**src/rtl/if_id_pkg.sv**
```systemverilog
// Shared types and constants for the IF/ID pipeline register slice.
package if_id_pkg;

  localparam int unsigned RV_NOP_W = 32;
  localparam logic [RV_NOP_W-1:0] RV_NOP = 32'h0000_0013;

  typedef enum logic [1:0] {
    EMPTY = 2'd0,
    ONE   = 2'd1,
    TWO   = 2'd2
  } if_id_state_e;

endpackage

```
**src/rtl/sat_counter.sv**
```systemverilog
// Saturating up-counter with synchronous active-low clear.
module sat_counter #(
  parameter int unsigned CNT_W = 16
) (
  input  logic             clk,
  input  logic             rst,
  input  logic             inc,
  output logic [CNT_W-1:0] count
);

  localparam logic [CNT_W-1:0] CNT_MAX = {CNT_W{1'b1}};

  always_ff @(posedge clk) begin
    if (!rst) begin
      count <= '0;
    end else if (inc && (count != CNT_MAX)) begin
      count <= count + CNT_W'(1);
    end
  end

endmodule

```
**src/rtl/if_id_pipe_stage.sv**
```systemverilog
// IF/ID pipeline register: main + skid buffer so every output is a flop,
// with flush-to-bubble and a back-pressure cycle counter.
module if_id_pipe_stage
  import if_id_pkg::*;
#(
  parameter int unsigned       PC_W         = 32,
  parameter int unsigned       INSTR_W      = 32,
  parameter logic [INSTR_W-1:0] BUBBLE_INSTR = INSTR_W'(RV_NOP),
  parameter int unsigned       CNT_W        = 16
) (
  input  logic               clk,
  input  logic               rst,
  input  logic               flush,
  input  logic               in_valid,
  output logic               in_ready,
  input  logic [PC_W-1:0]    in_pc,
  input  logic [INSTR_W-1:0] in_instr,
  output logic               out_valid,
  input  logic               out_ready,
  output logic [PC_W-1:0]    out_pc,
  output logic [INSTR_W-1:0] out_instr,
  output logic [CNT_W-1:0]   stall_cnt
);

  if_id_state_e       r_state;
  if_id_state_e       w_state_nxt;
  logic               r_in_ready;
  logic               r_out_valid;
  logic [PC_W-1:0]    r_main_pc;
  logic [INSTR_W-1:0] r_main_instr;
  logic [PC_W-1:0]    r_skid_pc;
  logic [INSTR_W-1:0] r_skid_instr;
  logic [PC_W-1:0]    w_main_pc_nxt;
  logic [INSTR_W-1:0] w_main_instr_nxt;
  logic [PC_W-1:0]    w_skid_pc_nxt;
  logic [INSTR_W-1:0] w_skid_instr_nxt;
  logic               w_in_fire;
  logic               w_out_fire;
  logic               w_stall_inc;

  assign w_in_fire   = in_valid & r_in_ready;
  assign w_out_fire  = r_out_valid & out_ready;
  assign w_stall_inc = r_out_valid & ~out_ready;

  // Next-state and datapath selection; flush overrides every handshake.
  always_comb begin
    w_state_nxt      = r_state;
    w_main_pc_nxt    = r_main_pc;
    w_main_instr_nxt = r_main_instr;
    w_skid_pc_nxt    = r_skid_pc;
    w_skid_instr_nxt = r_skid_instr;
    if (flush) begin
      w_state_nxt      = EMPTY;
      w_main_pc_nxt    = '0;
      w_main_instr_nxt = BUBBLE_INSTR;
      w_skid_pc_nxt    = '0;
      w_skid_instr_nxt = '0;
    end else begin
      case (r_state)
        EMPTY: begin
          if (w_in_fire) begin
            w_state_nxt      = ONE;
            w_main_pc_nxt    = in_pc;
            w_main_instr_nxt = in_instr;
          end
        end
        ONE: begin
          if (w_in_fire && w_out_fire) begin
            w_main_pc_nxt    = in_pc;
            w_main_instr_nxt = in_instr;
          end else if (w_in_fire) begin
            w_state_nxt      = TWO;
            w_skid_pc_nxt    = in_pc;
            w_skid_instr_nxt = in_instr;
          end else if (w_out_fire) begin
            w_state_nxt = EMPTY;
          end
        end
        TWO: begin
          if (w_out_fire) begin
            w_state_nxt      = ONE;
            w_main_pc_nxt    = r_skid_pc;
            w_main_instr_nxt = r_skid_instr;
          end
        end
        default: begin
          w_state_nxt = EMPTY;
        end
      endcase
    end
  end

  // Handshake flags are registered from the next state to keep outputs flop-driven.
  always_ff @(posedge clk) begin
    if (!rst) begin
      r_state      <= EMPTY;
      r_in_ready   <= 1'b1;
      r_out_valid  <= 1'b0;
      r_main_pc    <= '0;
      r_main_instr <= BUBBLE_INSTR;
      r_skid_pc    <= '0;
      r_skid_instr <= '0;
    end else begin
      r_state      <= w_state_nxt;
      r_in_ready   <= (w_state_nxt != TWO);
      r_out_valid  <= (w_state_nxt != EMPTY);
      r_main_pc    <= w_main_pc_nxt;
      r_main_instr <= w_main_instr_nxt;
      r_skid_pc    <= w_skid_pc_nxt;
      r_skid_instr <= w_skid_instr_nxt;
    end
  end

  sat_counter #(
    .CNT_W (CNT_W)
  ) u_stall_cnt (
    .clk   (clk),
    .rst   (rst),
    .inc   (w_stall_inc),
    .count (stall_cnt)
  );

  assign in_ready  = r_in_ready;
  assign out_valid = r_out_valid;
  assign out_pc    = r_main_pc;
  assign out_instr = r_main_instr;

endmodule

```
**config.mk**
```make
export PLATFORM = asap7
export DESIGN_NAME = if_id_pipe_stage
export DESIGN_NICKNAME = d
export VERILOG_FILES = /design/src/rtl/if_id_pkg.sv /design/src/rtl/sat_counter.sv /design/src/rtl/if_id_pipe_stage.sv
export SDC_FILE = /design/constraint.sdc
export NUM_CORES = 1
export LEC_CHECK = 0
export ABC_AREA = 1
export BUFFER_PORTS_ARGS = -buffer_cell BUFx2_ASAP7_75t_R
export CAP_MARGIN = 30
export CORE_MARGIN = 1.5
export CORE_UTILIZATION = 45
export CORNER = TC
export CTS_CLUSTER_DIAMETER = 40
export CTS_CLUSTER_SIZE = 14
export DETAILED_ROUTE_END_ITERATION = 10
export PLACE_DENSITY = 0.75
export SLEW_MARGIN = 10
export SYNTH_ARGS = -nofsm -noshare
export SYNTH_HDL_FRONTEND = slang
export SYNTH_SLANG_ARGS = --single-unit
```
**constraint.sdc**
```tcl
# times in ps, capacitances in fF
create_clock -name clk -period 250 [get_ports clk]
set_input_delay 12.5 -clock clk [delete_from_list [all_inputs] [get_ports clk]]
set_output_delay 12.5 -clock clk [all_outputs]
set_load 3 [all_outputs]
```
# Word-level counts from Yosys, hierarchy flattened
# Cells that the tools add are included.
# classes
n_addsub	1
eq_ne	7
muxes	15
bitwise	6
n_reduce_logical	8
# op_table
operator	n
32-bit two-way mux	6
32-bit one-hot mux with 3 select lines	2
16-bit by 1-bit adder with 16-bit output (second input constant)	1
16-bit != test (second input constant)	1
2-bit two-way mux	6
2-bit != test (second input constant)	4
2-bit one-hot mux with 3 select lines	1
4-bit AND reduction	1
1-bit AND	3
1-bit NOT	3
3-bit AND reduction	1
3-bit nonzero test	1
2-bit by 1-bit == test with 1-bit output (second input constant)	1
2-bit == test (second input constant)	1
1-bit logical AND	2
2-bit zero test	1
2-bit nonzero test	1
2-bit OR reduction	1
# word_totals
register_bits	148
in_bits	69

# Longest topological paths before layout
# Gate-level depths: netlist of the first run.
# depth
word_depth	7
depth_mapped	9

# Modules after synthesis
# A second synthesis of the first run with hierarchy kept.
# hier_totals
hier_cells	936
area_unflattened_um2	116.800
# by_module_without_submodules
module	instances	cells_each	area_each_um2	seq_area_each_um2
if_id_pipe_stage	1	798	101.302	38.491
sat_counter	1	138	15.499	4.666

# Least setup slack after synthesis of the first run
# No wires, ideal clock.
# synth_path
path_type	reg2reg
startpoint	register u_stall_cnt.count[4]
endpoint	register u_stall_cnt.count[11]
setup_ps	21.0
arrival_ps	234.8
required_ps	229.0
slack_ps	-5.8
stages_incl_launch_ff	8
synth_period_minus_slack_ps	255.8
cell_sequence	DFFHQNx1 -> NOR2x1 -> NAND2x1 -> NOR2x2 -> AOI21x1 -> BUFx6f -> OAI21x1 -> AOI21x1
# synth_between
elab_chain_cells	2
# synth_lines
item	line_no	rtl
from (decl)	sat_counter.sv:8	output logic [CNT_W-1:0] count
from (signal assigned)	sat_counter.sv:17	count <= count + CNT_W'(1);
parallel branches: the longest is 2 deep, another holds 16-bit by 1-bit adder with 16-bit output	n/a	
# Several ways; the timed one is not identified.
# A chain may end at the register's enable or synchronous reset.

# Worst setup path in the final report of the first run
# layout_path
startpoint	register r_out_valid, in the netlist out_valid
endpoint	register r_skid_pc[17]
# layout_between
elab_chain_cells	4
# layout_lines
item	line_no	rtl
from (decl)	if_id_pipe_stage.sv:28	logic r_out_valid;
from (signal assigned)	if_id_pipe_stage.sv:106	r_out_valid <= (w_state_nxt != EMPTY);
1-bit AND	if_id_pipe_stage.sv:42	assign w_out_fire = r_out_valid & out_ready;
1-bit logical AND	if_id_pipe_stage.sv:68	if (w_in_fire && w_out_fire) begin
1-bit NOT (no line)	n/a	
3-bit AND reduction (no line)	n/a	
to (signal assigned)	if_id_pipe_stage.sv:109	r_skid_pc <= w_skid_pc_nxt;
to (decl)	if_id_pipe_stage.sv:31	logic [PC_W-1:0] r_skid_pc;
# No other way between the ends.

==> flow_summary_export.csv, run 1 <==
group,metric,value,unit
grt,first_global_vias,7892,
pwr,p_clk_frac,0.424,
worst_setup_path,regToRegSetupSlack,-0.6,ps
worst_setup_path,cp_data_required_time,319,ps
worst_setup_path,r2r_end,"r_skid_pc[17]",
grt,grt_usage,0.0781,
cells_and_area,n_antenna_cell,0,
pwr,power_frac_comb,0.176,
clocking,clockBufferDepth,2,
routing,drt-m2-wl,950,um
cells_and_area,final_util,0.633,
worst_setup_path,crit_buf_inv,2,
routing,routed-wl-m4,186,um
timing,tightest_slew,104,ps
routing,wire_per_inst,1.71,um
cells_and_area,multi_input_area,55.4,um2
yosys,yosysWarnings,1,
worst_setup_path,crit_family,"simple AND/OR/NAND/NOR gates",
worst_setup_path,reg2reg_depth,7,
grt,grt_pass1_wl,3.61,mm
pwr,sw_frac_of_total,0.248,
pwr,power_leakage,140,nW
timing,whs,5.78,ps
timing,slew_viol_final,0,
pwr,p_seq_frac,0.401,
worst_setup_path,critPathArrivalTime,320,ps
worst_setup_path,worstSetupPathType,"reg2reg",
place,port_buffers,150,
place,gp_congestion,0.542,
pwr,p_per_area,12600,mW/mm2
clocking,cts_made_buffers,17,
grt,grt_start_max_net_pins,45,
clocking,root_buffer,"BUFx4",
min_path,hold_path_depth,5,
timing,grt_setup_unrepaired,"yes",
routing,drt-total-wl,2.34,mm
floorplan,io-pin-count,151,
floorplan,dieWidth,18.5,um
routing,ant_nets,0,
timing,hold_violations,0,
timing,slew_headroom,0.676,
routing,wl_m3,1.12,mm
outcome,violations,"setup timing",
cells_and_area,n_fill_cell,1099,
floorplan,core_area,234,um2
worst_setup_path,critPathSlowestCell,"DFFHQNx1",
routing,first_pass_iters,3,
min_path,hold_class,"in2reg",
run,cap_violations,0,
yosys,synthesis.instances,863,
cells_and_area,final_common_cell,"BUFx2",
timing,period_minus_slack,251,ps
min_path,hold_end,"u_stall_cnt.count[10]",
yosys,synth_cell_types,29,
worst_setup_path,end_kind,"flip-flop",
routing,drt_iter0_markers,175,
grt,grt_overflow,0,
routing,drc,0,
floorplan,num_rows,56,
floorplan,start_util,0.461,
worst_setup_path,cp_max_fo,43,
pwr,p_int,0.00140,W
cells_and_area,regArea,43.2,um2
cells_and_area,area_delta_synth_final,37.3,%
timing,setup_viol,3,
cells_and_area,layout_common_cells,"353 x BUFx2, 157 x NOR2x1, 148 x DFFHQNx1, 91 x NAND2x1, 87 x INVx1",
pwr,power,0.00186,W
floorplan,die_y,18.5,um
cells_and_area,nets,1313,
timing,final.setup.worst_slack,-0.631,ps
clocking,clock_sinks,148,
clocking,cts.clk_slew.worst_paths,16,ps
outcome,outcome,"finished with violations",
floorplan,dieArea,341,um2
yosys,synth_fp_nets,932,
min_path,holdCritStartpoint,"out_ready",
pwr,ir_worst_vdd,5260,uV
worst_setup_path,cp_cell_sequence,"NOR2x1 > BUFx3 > NOR2x2 > NAND2x2 > BUFx10 > NAND2x1 > OA211x2",
timing,skew,5.42,ps
yosys,syn_area_per_cell,0.125,um2
worst_setup_path,critPathLaunchType,"flip-flop",
yosys,ys_seq_area_frac,0.401,
routing,viasPerCell,6.16,
routing,num_vias,8428,
worst_setup_path,max_stage_delay,61,ps
yosys,synth-seq-cells,148,
timing,fin_crit_sh,1.00,
worst_setup_path,timing.rr.start,"out_valid",
clocking,htreeDepth,4,
clocking,clk_latency,84,ps
pwr,switching_power,0.000462,W
cells_and_area,drive_above_1_share,0.485,
place,hpwl,1.44,mm
yosys,synth_area,108,um2
clocking,tritoncts,"built",
timing,timing.fmax,3990,MHz
how the worst max path moves through the flow:
| stage | startpoint | endpoint | slack (ps) | cells after the start |
|---|---|---|---|---|
| detailed placement | out_valid | out_pc[19] | -2 | 6 |
| floorplan | u_stall_cnt.count[0] | u_stall_cnt.count[11] | -2 | 7 |
| global route | out_valid | r_skid_pc[17] | -6 | 7 |
| global placement | u_stall_cnt.count[1] | u_stall_cnt.count[8] | 4 | 7 |
| CTS | out_valid | out_instr[8] | 0.2 | 6 |
| finish | out_valid | r_skid_pc[17] | -0.6 | 7 |
worst min-delay path, cell delays in order:
cell and delay, ps:
BUFx2 15, BUFx2 21, NOR2x2 14, AND3x1 26
NOR2x1 12
per-stage QoR:
stage | instances | TNS [ps] | setup slack [ps] | instance area (um2)
after CTS | 1348 | 0 | 0.208 | 143
final | 1369 | -1.44 | -0.631 | 148
after global placement | 1115 | 0 | 4.12 | 122
after detailed placement | 1115 | -11.2 | -1.84 | 122
after global routing | 1369 | -158 | -6.18 | 148
after floorplan | 863 | -4.65 | -1.70 | 108
power by group through the flow:
stage / logic, W / clock network, W / registers [W]
final: 0.000328 / 0.000790 / 0.000747
after global routing: 0.000343 / 0.000817 / 0.000747
after CTS: 0.000294 / 0.000797 / 0.000747
after detailed placement: 0.000241 / 0 / 0.000770
after global placement: 0.000240 / 0 / 0.000769
after floorplan: 0.000186 / 0 / 0.000768
metal layers:
layer	GRT usage	vias to the layer above	share of wire
M7	0	-	0
M6	0	0	0
M5	0.0234	0	0.035
M4	0.0269	98	0.080
M3	0.154	384	0.48
M2	0.177	4439	0.41
M1	-	3507	-
synth_stat cells:
cell	n	share of area
BUFx2	30	0.020
NOR3x1	1	0.0015
OAI21x1	72	0.078
AO21x1	67	0.054
INVx1	91	0.037
BUFx3	10	0.0081
NOR2x1	160	0.13
OA21x2	3	0.0028
NAND2x2	3	0.0041
AND2x2	65	0.053
BUFx4f	5	0.0054
BUFx5	1	0.0011
INVx3	1	0.00068
NOR2x2	2	0.0027
NAND3x2	1	0.0027
BUFx6f	10	0.014
AO21x2	1	0.00095
INVx2	5	0.0027
AND2x4	2	0.0027
OR4x2	1	0.0011
XOR2x2	3	0.0045
NAND3x1	2	0.0030
AND3x1	4	0.0033
AOI211x1	1	0.0016
BUFx4	1	0.00095
DFFHQNx1	148	0.40
AOI21x1	17	0.018
OA211x2	64	0.069
NAND2x1	92	0.075
timing repair:
action / 4_1_cts / 5_1_grt
setup buffers: 1 / 12
hold buffers: 200 / 0
cloned: 0 / 9
resized for setup: 0 / 43
pin swaps: 1 / 11
endpoints found under the setup margin: 17 / 107
hold endpoints to repair: 147 / 0
logic make-up after synthesis:
logic type	count (synthesis)	synth area share
xor gates and xnor gates	3	0.00447
DFF	148	0.401
buffers and inverters	154	0.0898
and+or+nand+nor	333	0.279
AOI/OAI and AO/OA	225	0.226
registers in the layout (all words and copies together), names as in the netlist:
register / flops
in_ready: 1
r_skid_instr: 32
out_instr: 32
r_state: 2
out_valid: 1
r_skid_pc: 32
u_stall_cnt.count: 16
out_pc: 32
cell type report:
| type | instances | area share |
|---|---|---|
| clock buffer | 26 | 0.0389 |
| clock inverter | 6 | 0.00365 |
| inverter | 97 | 0.0302 |
| multi-input combinational | 561 | 0.375 |
| sequential | 148 | 0.292 |
| tap | 112 | 0.0221 |
| timing repair buffer | 417 | 0.237 |
| timing repair inverter | 2 | 0.000888 |
(Power assumes the default switching activity.)
==> inputs of run 2 (changes only) <==
SKIP_LAST_GASP = 1   (was not set)
==> flow_summary_export.csv, run 2 (synthesized netlist as in run 1, its figures left out) <==
group,metric,value,unit
routing,drt-total-wl,2.32,mm
cells_and_area,area_delta_synth_final,37.0,%
timing,final.setup.worst_slack,-0.975,ps
timing,hold_violations,0,
clocking,clk_latency,85,ps
worst_setup_path,max_stage_delay,61,ps
worst_setup_path,crit_family,"simple AND/OR/NAND/NOR gates",
floorplan,dieArea,341,um2
pwr,p_int,0.00140,W
timing,fin_crit_sh,1.00,
timing,slew_viol_final,0,
clocking,cts_made_buffers,17,
place,pre_cts_ws,-1.84,ps
timing,skew,5.41,ps
routing,viasPerCell,6.15,
cells_and_area,final_common_cell,"BUFx2",
timing,timing.fmax,3980,MHz
place,gp_congestion,0.542,
clocking,htreeDepth,4,
worst_setup_path,crit_buf_inv,2,
worst_setup_path,cp_data_required_time,319,ps
worst_setup_path,critPathSlowestCell,"DFFHQNx1",
worst_setup_path,cp_max_fo,43,
routing,drt-m2-wl,946,um
cells_and_area,layout_common_cells,"353 x BUFx2, 159 x NOR2x1, 148 x DFFHQNx1, 91 x NAND2x1, 88 x INVx1",
pwr,p_clk_frac,0.424,
pwr,power_frac_comb,0.175,
worst_setup_path,crit_top_cell,"NOR2x1",
cells_and_area,stdcell_area,147,um2
floorplan,dieWidth,18.5,um
timing,tightest_slew,104,ps
run,cap_violations,0,
place,placed_cell_area,122,um2
grt,first_global_vias,7892,
worst_setup_path,critPathArrivalTime,320,ps
grt,grt_start_max_net_pins,45,
pwr,power_leakage,139,nW
grt,grt_usage,0.0781,
pwr,p_per_area,12600,mW/mm2
grt,grt_overflow,0,
clocking,cts.clk_slew.worst_paths,16,ps
timing,grt_setup_unrepaired,"yes",
worst_setup_path,worstSetupPathType,"reg2reg",
pwr,switching_power,0.000461,W
worst_setup_path,critPathLaunchType,"flip-flop",
clocking,clock_sinks,148,
grt,grt_pass1_wl,3.61,mm
floorplan,io-pin-count,151,
outcome,violations,"setup timing",
timing,setup_viol,3,
pwr,ir_worst_vdd,5250,uV
clocking,root_buffer,"BUFx4",
cells_and_area,nets,1313,
place,port_buffers,150,
routing,wl_m3,1.11,mm
routing,wire_per_inst,1.69,um
pwr,p_seq_frac,0.401,
timing,setup_tns,-2.49,ps
routing,drc,0,
cells_and_area,drive_above_1_share,0.483,
timing,period_minus_slack,251,ps
floorplan,core_area,234,um2
clocking,tritoncts,"built",
floorplan,start_util,0.461,
worst_setup_path,end_kind,"flip-flop",
cells_and_area,n_antenna_cell,0,
timing,slew_headroom,0.675,
routing,first_pass_iters,3,
outcome,outcome,"finished with violations",
routing,num_vias,8418,
place,hpwl,1.44,mm
pwr,sw_frac_of_total,0.247,
routing,drt_iter0_markers,183,
routing,routed-wl-m4,183,um
worst_setup_path,cp_cell_sequence,"NOR2x1 > BUFx3 > NOR2x1 > NAND2x2 > BUFx10 > NAND2x1 > OA211x2",
floorplan,die_y,18.5,um
routing,ant_nets,0,
floorplan,num_rows,56,
clocking,clockBufferDepth,2,
min_path,hold_class,"in2reg",
timing,whs,7.04,ps
==> run 2: tightest hold or removal path, stage by stage <==
cell	delay (ps)
BUFx2	14
BUFx2	18
INVx1	8
NOR2x1	13
AO21x2	24
AOI21x1	12
==> run 2: stage by stage <==
| stage | total power [W] | util | std cells |
|---|---|---|---|
| 2_1_floorplan | 0.000954 | - | 863 |
| 3_3_place_gp | 0.00101 | 0.523 | 1115 |
| 3_5_place_dp | 0.00101 | 0.523 | 1115 |
| 4_1_cts | 0.00184 | 0.613 | 1348 |
| 5_1_grt | 0.00190 | 0.631 | 1369 |
| 6_report | 0.00186 | 0.631 | 1369 |
==> run 2: repair_timing <==
item | 4_1_cts | 5_1_grt
hold buffers | 200 | 0
hold endpoints to repair | 147 | 0
setup buffers | 1 | 12
resized for setup | 0 | 36
pin swaps | 1 | 11
endpoints found under the setup margin | 17 | 107
gates cloned | 0 | 9
==> run 2: final cells by class <==
cell class	count	area, um2
timing repair buffer	417	34.8
clock buffer	26	5.74
sequential	148	43.2
multi-input combinational	561	55.3
fill	1093	86.1
tap	112	3.27
clock inverter	6	0.539
inverter	97	4.45
timing repair inverter	2	0.131
==> run 2: power by group through the flow <==
stage	combinational, W	sequential (W)	clock (W)
6_report	0.000327	0.000747	0.000790
5_1_grt	0.000342	0.000747	0.000816
3_5_place_dp	0.000241	0.000770	0
2_1_floorplan	0.000186	0.000768	0
4_1_cts	0.000294	0.000747	0.000797
3_3_place_gp	0.000240	0.000769	0
==> run 2: worst paths after layout <==
path	to	slack, ps	cells after the start	from
setup / recovery	r_skid_pc[17]	-1	7	out_valid
hold / removal	out_valid	7	6	out_ready
setup reg to reg	r_skid_pc[17]	-1	7	out_valid
hold reg to reg	u_stall_cnt.count[15]	60	1	u_stall_cnt.count[15]
==> run 2: per-layer routing <==
| metal | up-vias | global-route usage | part of all wire |
|---|---|---|---|
| M3 | 398 | 0.154 | 0.48 |
| M5 | 0 | 0.0234 | 0.035 |
| M6 | 0 | 0 | 0 |
| M7 | - | 0 | 0 |
| M1 | 3507 | - | - |
| M4 | 100 | 0.0269 | 0.079 |
| M2 | 4413 | 0.177 | 0.41 |
==> inputs of run 3 (changes only) <==
CORE_ASPECT_RATIO = 0.9   (was not set)
==> flow_summary_export.csv, run 3 (synthesized netlist as in run 1, its figures left out) <==
group,metric,value,unit
floorplan,core_area,233,um2
clocking,clock_sinks,148,
clocking,cts.clk_slew.worst_paths,15,ps
place,hpwl,1.48,mm
outcome,outcome,"finished with violations",
min_path,holdCritStartpoint,"flush",
pwr,power_leakage,132,nW
cells_and_area,final_util,0.617,
pwr,ir_worst_vdd,6860,uV
worst_setup_path,worstSetupPathType,"reg2reg",
worst_setup_path,r2r_end,"out_pc[12]",
cells_and_area,nets,1290,
floorplan,dieWidth,19.3,um
timing,setup_viol,3,
routing,num_vias,8337,
floorplan,io-pin-count,151,
clocking,clk_latency,84,ps
worst_setup_path,critPathLaunchType,"flip-flop",
timing,slew_headroom,0.641,
worst_setup_path,crit_buf_inv,2,
place,dp_cells,1101,
routing,drc,0,
clocking,root_buffer,"BUFx4",
timing,fin_crit_sh,1.01,
floorplan,die_y,17.7,um
timing,grt_setup_unrepaired,"yes",
grt,grt_usage,0.0830,
clocking,tritoncts,"built",
cells_and_area,final_common_cell,"BUFx2",
cells_and_area,drive_above_1_share,0.473,
timing,final.setup.worst_slack,-1.42,ps
outcome,violations,"setup timing",
place,gp_congestion,0.540,
clocking,htreeDepth,4,
routing,wire_per_inst,1.73,um
floorplan,dieArea,341,um2
min_path,hold_end,"out_instr[5]",
worst_setup_path,cp_max_fo,22,
pwr,power,0.00178,W
timing,skew,5.30,ps
routing,viasPerCell,6.22,
cells_and_area,layout_common_cells,"353 x BUFx2, 160 x NOR2x1, 148 x DFFHQNx1, 91 x NAND2x1, 87 x INVx1",
routing,ant_nets,0,
grt,first_global_vias,7908,
timing,tightest_slew,115,ps
clocking,cts_made_buffers,17,
routing,drt_iter0_markers,116,
grt,grt_start_max_net_pins,48,
pwr,p_per_area,12400,mW/mm2
run,cap_violations,0,
worst_setup_path,critPathSlowestCell,"DFFHQNx1",
cells_and_area,n_fill_cell,1095,
floorplan,start_util,0.463,
routing,drt-total-wl,2.31,mm
worst_setup_path,crit_family,"simple AND/OR/NAND/NOR gates",
timing,timing.fmax,3980,MHz
grt,grt_pass1_wl,3.71,mm
worst_setup_path,cp_cell_sequence,"NOR2x1 > AO21x2 > NAND3x2 > BUFx6f > BUFx16f > AND2x2 > NOR2x1",
timing,hold_violations,0,
worst_setup_path,end_kind,"flip-flop",
routing,first_pass_iters,4,
cells_and_area,fin_cells,1340,
cells_and_area,area_delta_synth_final,33.3,%
timing,period_minus_slack,251,ps
worst_setup_path,reg2reg_depth,7,
worst_setup_path,timing.rr.start,"out_valid",
place,port_buffers,150,
worst_setup_path,max_stage_delay,62,ps
timing,slew_viol_final,0,
floorplan,num_rows,53,
worst_setup_path,critPathArrivalTime,328,ps
min_path,hold_path_depth,6,
min_path,hold_class,"in2reg",
worst_setup_path,crit_top_cell,"NOR2x1",
grt,grt_overflow,0,
worst_setup_path,regToRegSetupSlack,-1,ps
timing,whs,4.00,ps
worst_setup_path,cp_data_required_time,327,ps
cells_and_area,n_antenna_cell,0,
clocking,clockBufferDepth,2,
run 3: power breakdown:
part           total [W]  switching (W)  leakage [nW]  internal (W)
Clock           0.000724       0.000289          8.38      0.000435
Sequential      0.000748      0.0000144          32.7      0.000733
Combinational   0.000306       0.000148          90.9      0.000158
Total            0.00178       0.000452           132       0.00133
run 3: worst max-delay path by stage:
stage	slack [ps]	startpoint	endpoint	cells past startpoint
after floorplan	-2	u_stall_cnt.count[0]	u_stall_cnt.count[11]	7
after global placement	3	out_valid	out_pc[14]	6
after detailed placement	1	out_valid	out_instr[31]	6
after CTS	-1	out_valid	out_instr[6]	6
after global routing	-7	out_valid	out_pc[12]	7
final	-1	out_valid	out_pc[12]	7
run 3: per-layer routing:
| layer | wire length, um | global-route usage | vias to the layer above |
|---|---|---|---|
| M1 | - | - | 3461 |
| M2 | 905 | 0.188 | 4374 |
| M3 | 1100 | 0.162 | 406 |
| M4 | 205 | 0.0277 | 96 |
| M5 | 104 | 0.0280 | 0 |
| M6 | 0 | 0 | 0 |
| M7 | 0 | 0 | - |
run 3: cell type report:
class                      instances  area [um2]  area share
timing repair buffer             396        31.9       0.222
tap                              106        3.09      0.0216
clock buffer                      25        5.07      0.0354
clock inverter                     7       0.656     0.00457
sequential                       148        43.2       0.301
multi-input combinational        561        55.1       0.384
inverter                          97        4.43      0.0309
run 3: worst min-delay path, delay by kind of cell:
family                 cells  cell delay, ps
buffers and inverters      3              55
AOI/OAI and AO/OA          1              10
and+or+nand+nor            2              22
run 3: through the flow:
stage               area (um2)  TNS, ps  setup WS (ps)
finish                     143    -4.15          -1.42
detailed placement         121        0           1.36
global placement           121        0           3.07
floorplan                  108    -4.65          -1.70
global route               143     -123          -6.79
CTS                        141    -5.35          -1.40
run 3: what timing repair did:
action,4_1_cts,5_1_grt
resized for setup,3,32
hold endpoints to repair,147,0
endpoints found under the setup margin,32,83
setup buffers,0,5
pin swaps,0,15
cloned,0,2
hold buffers,200,0
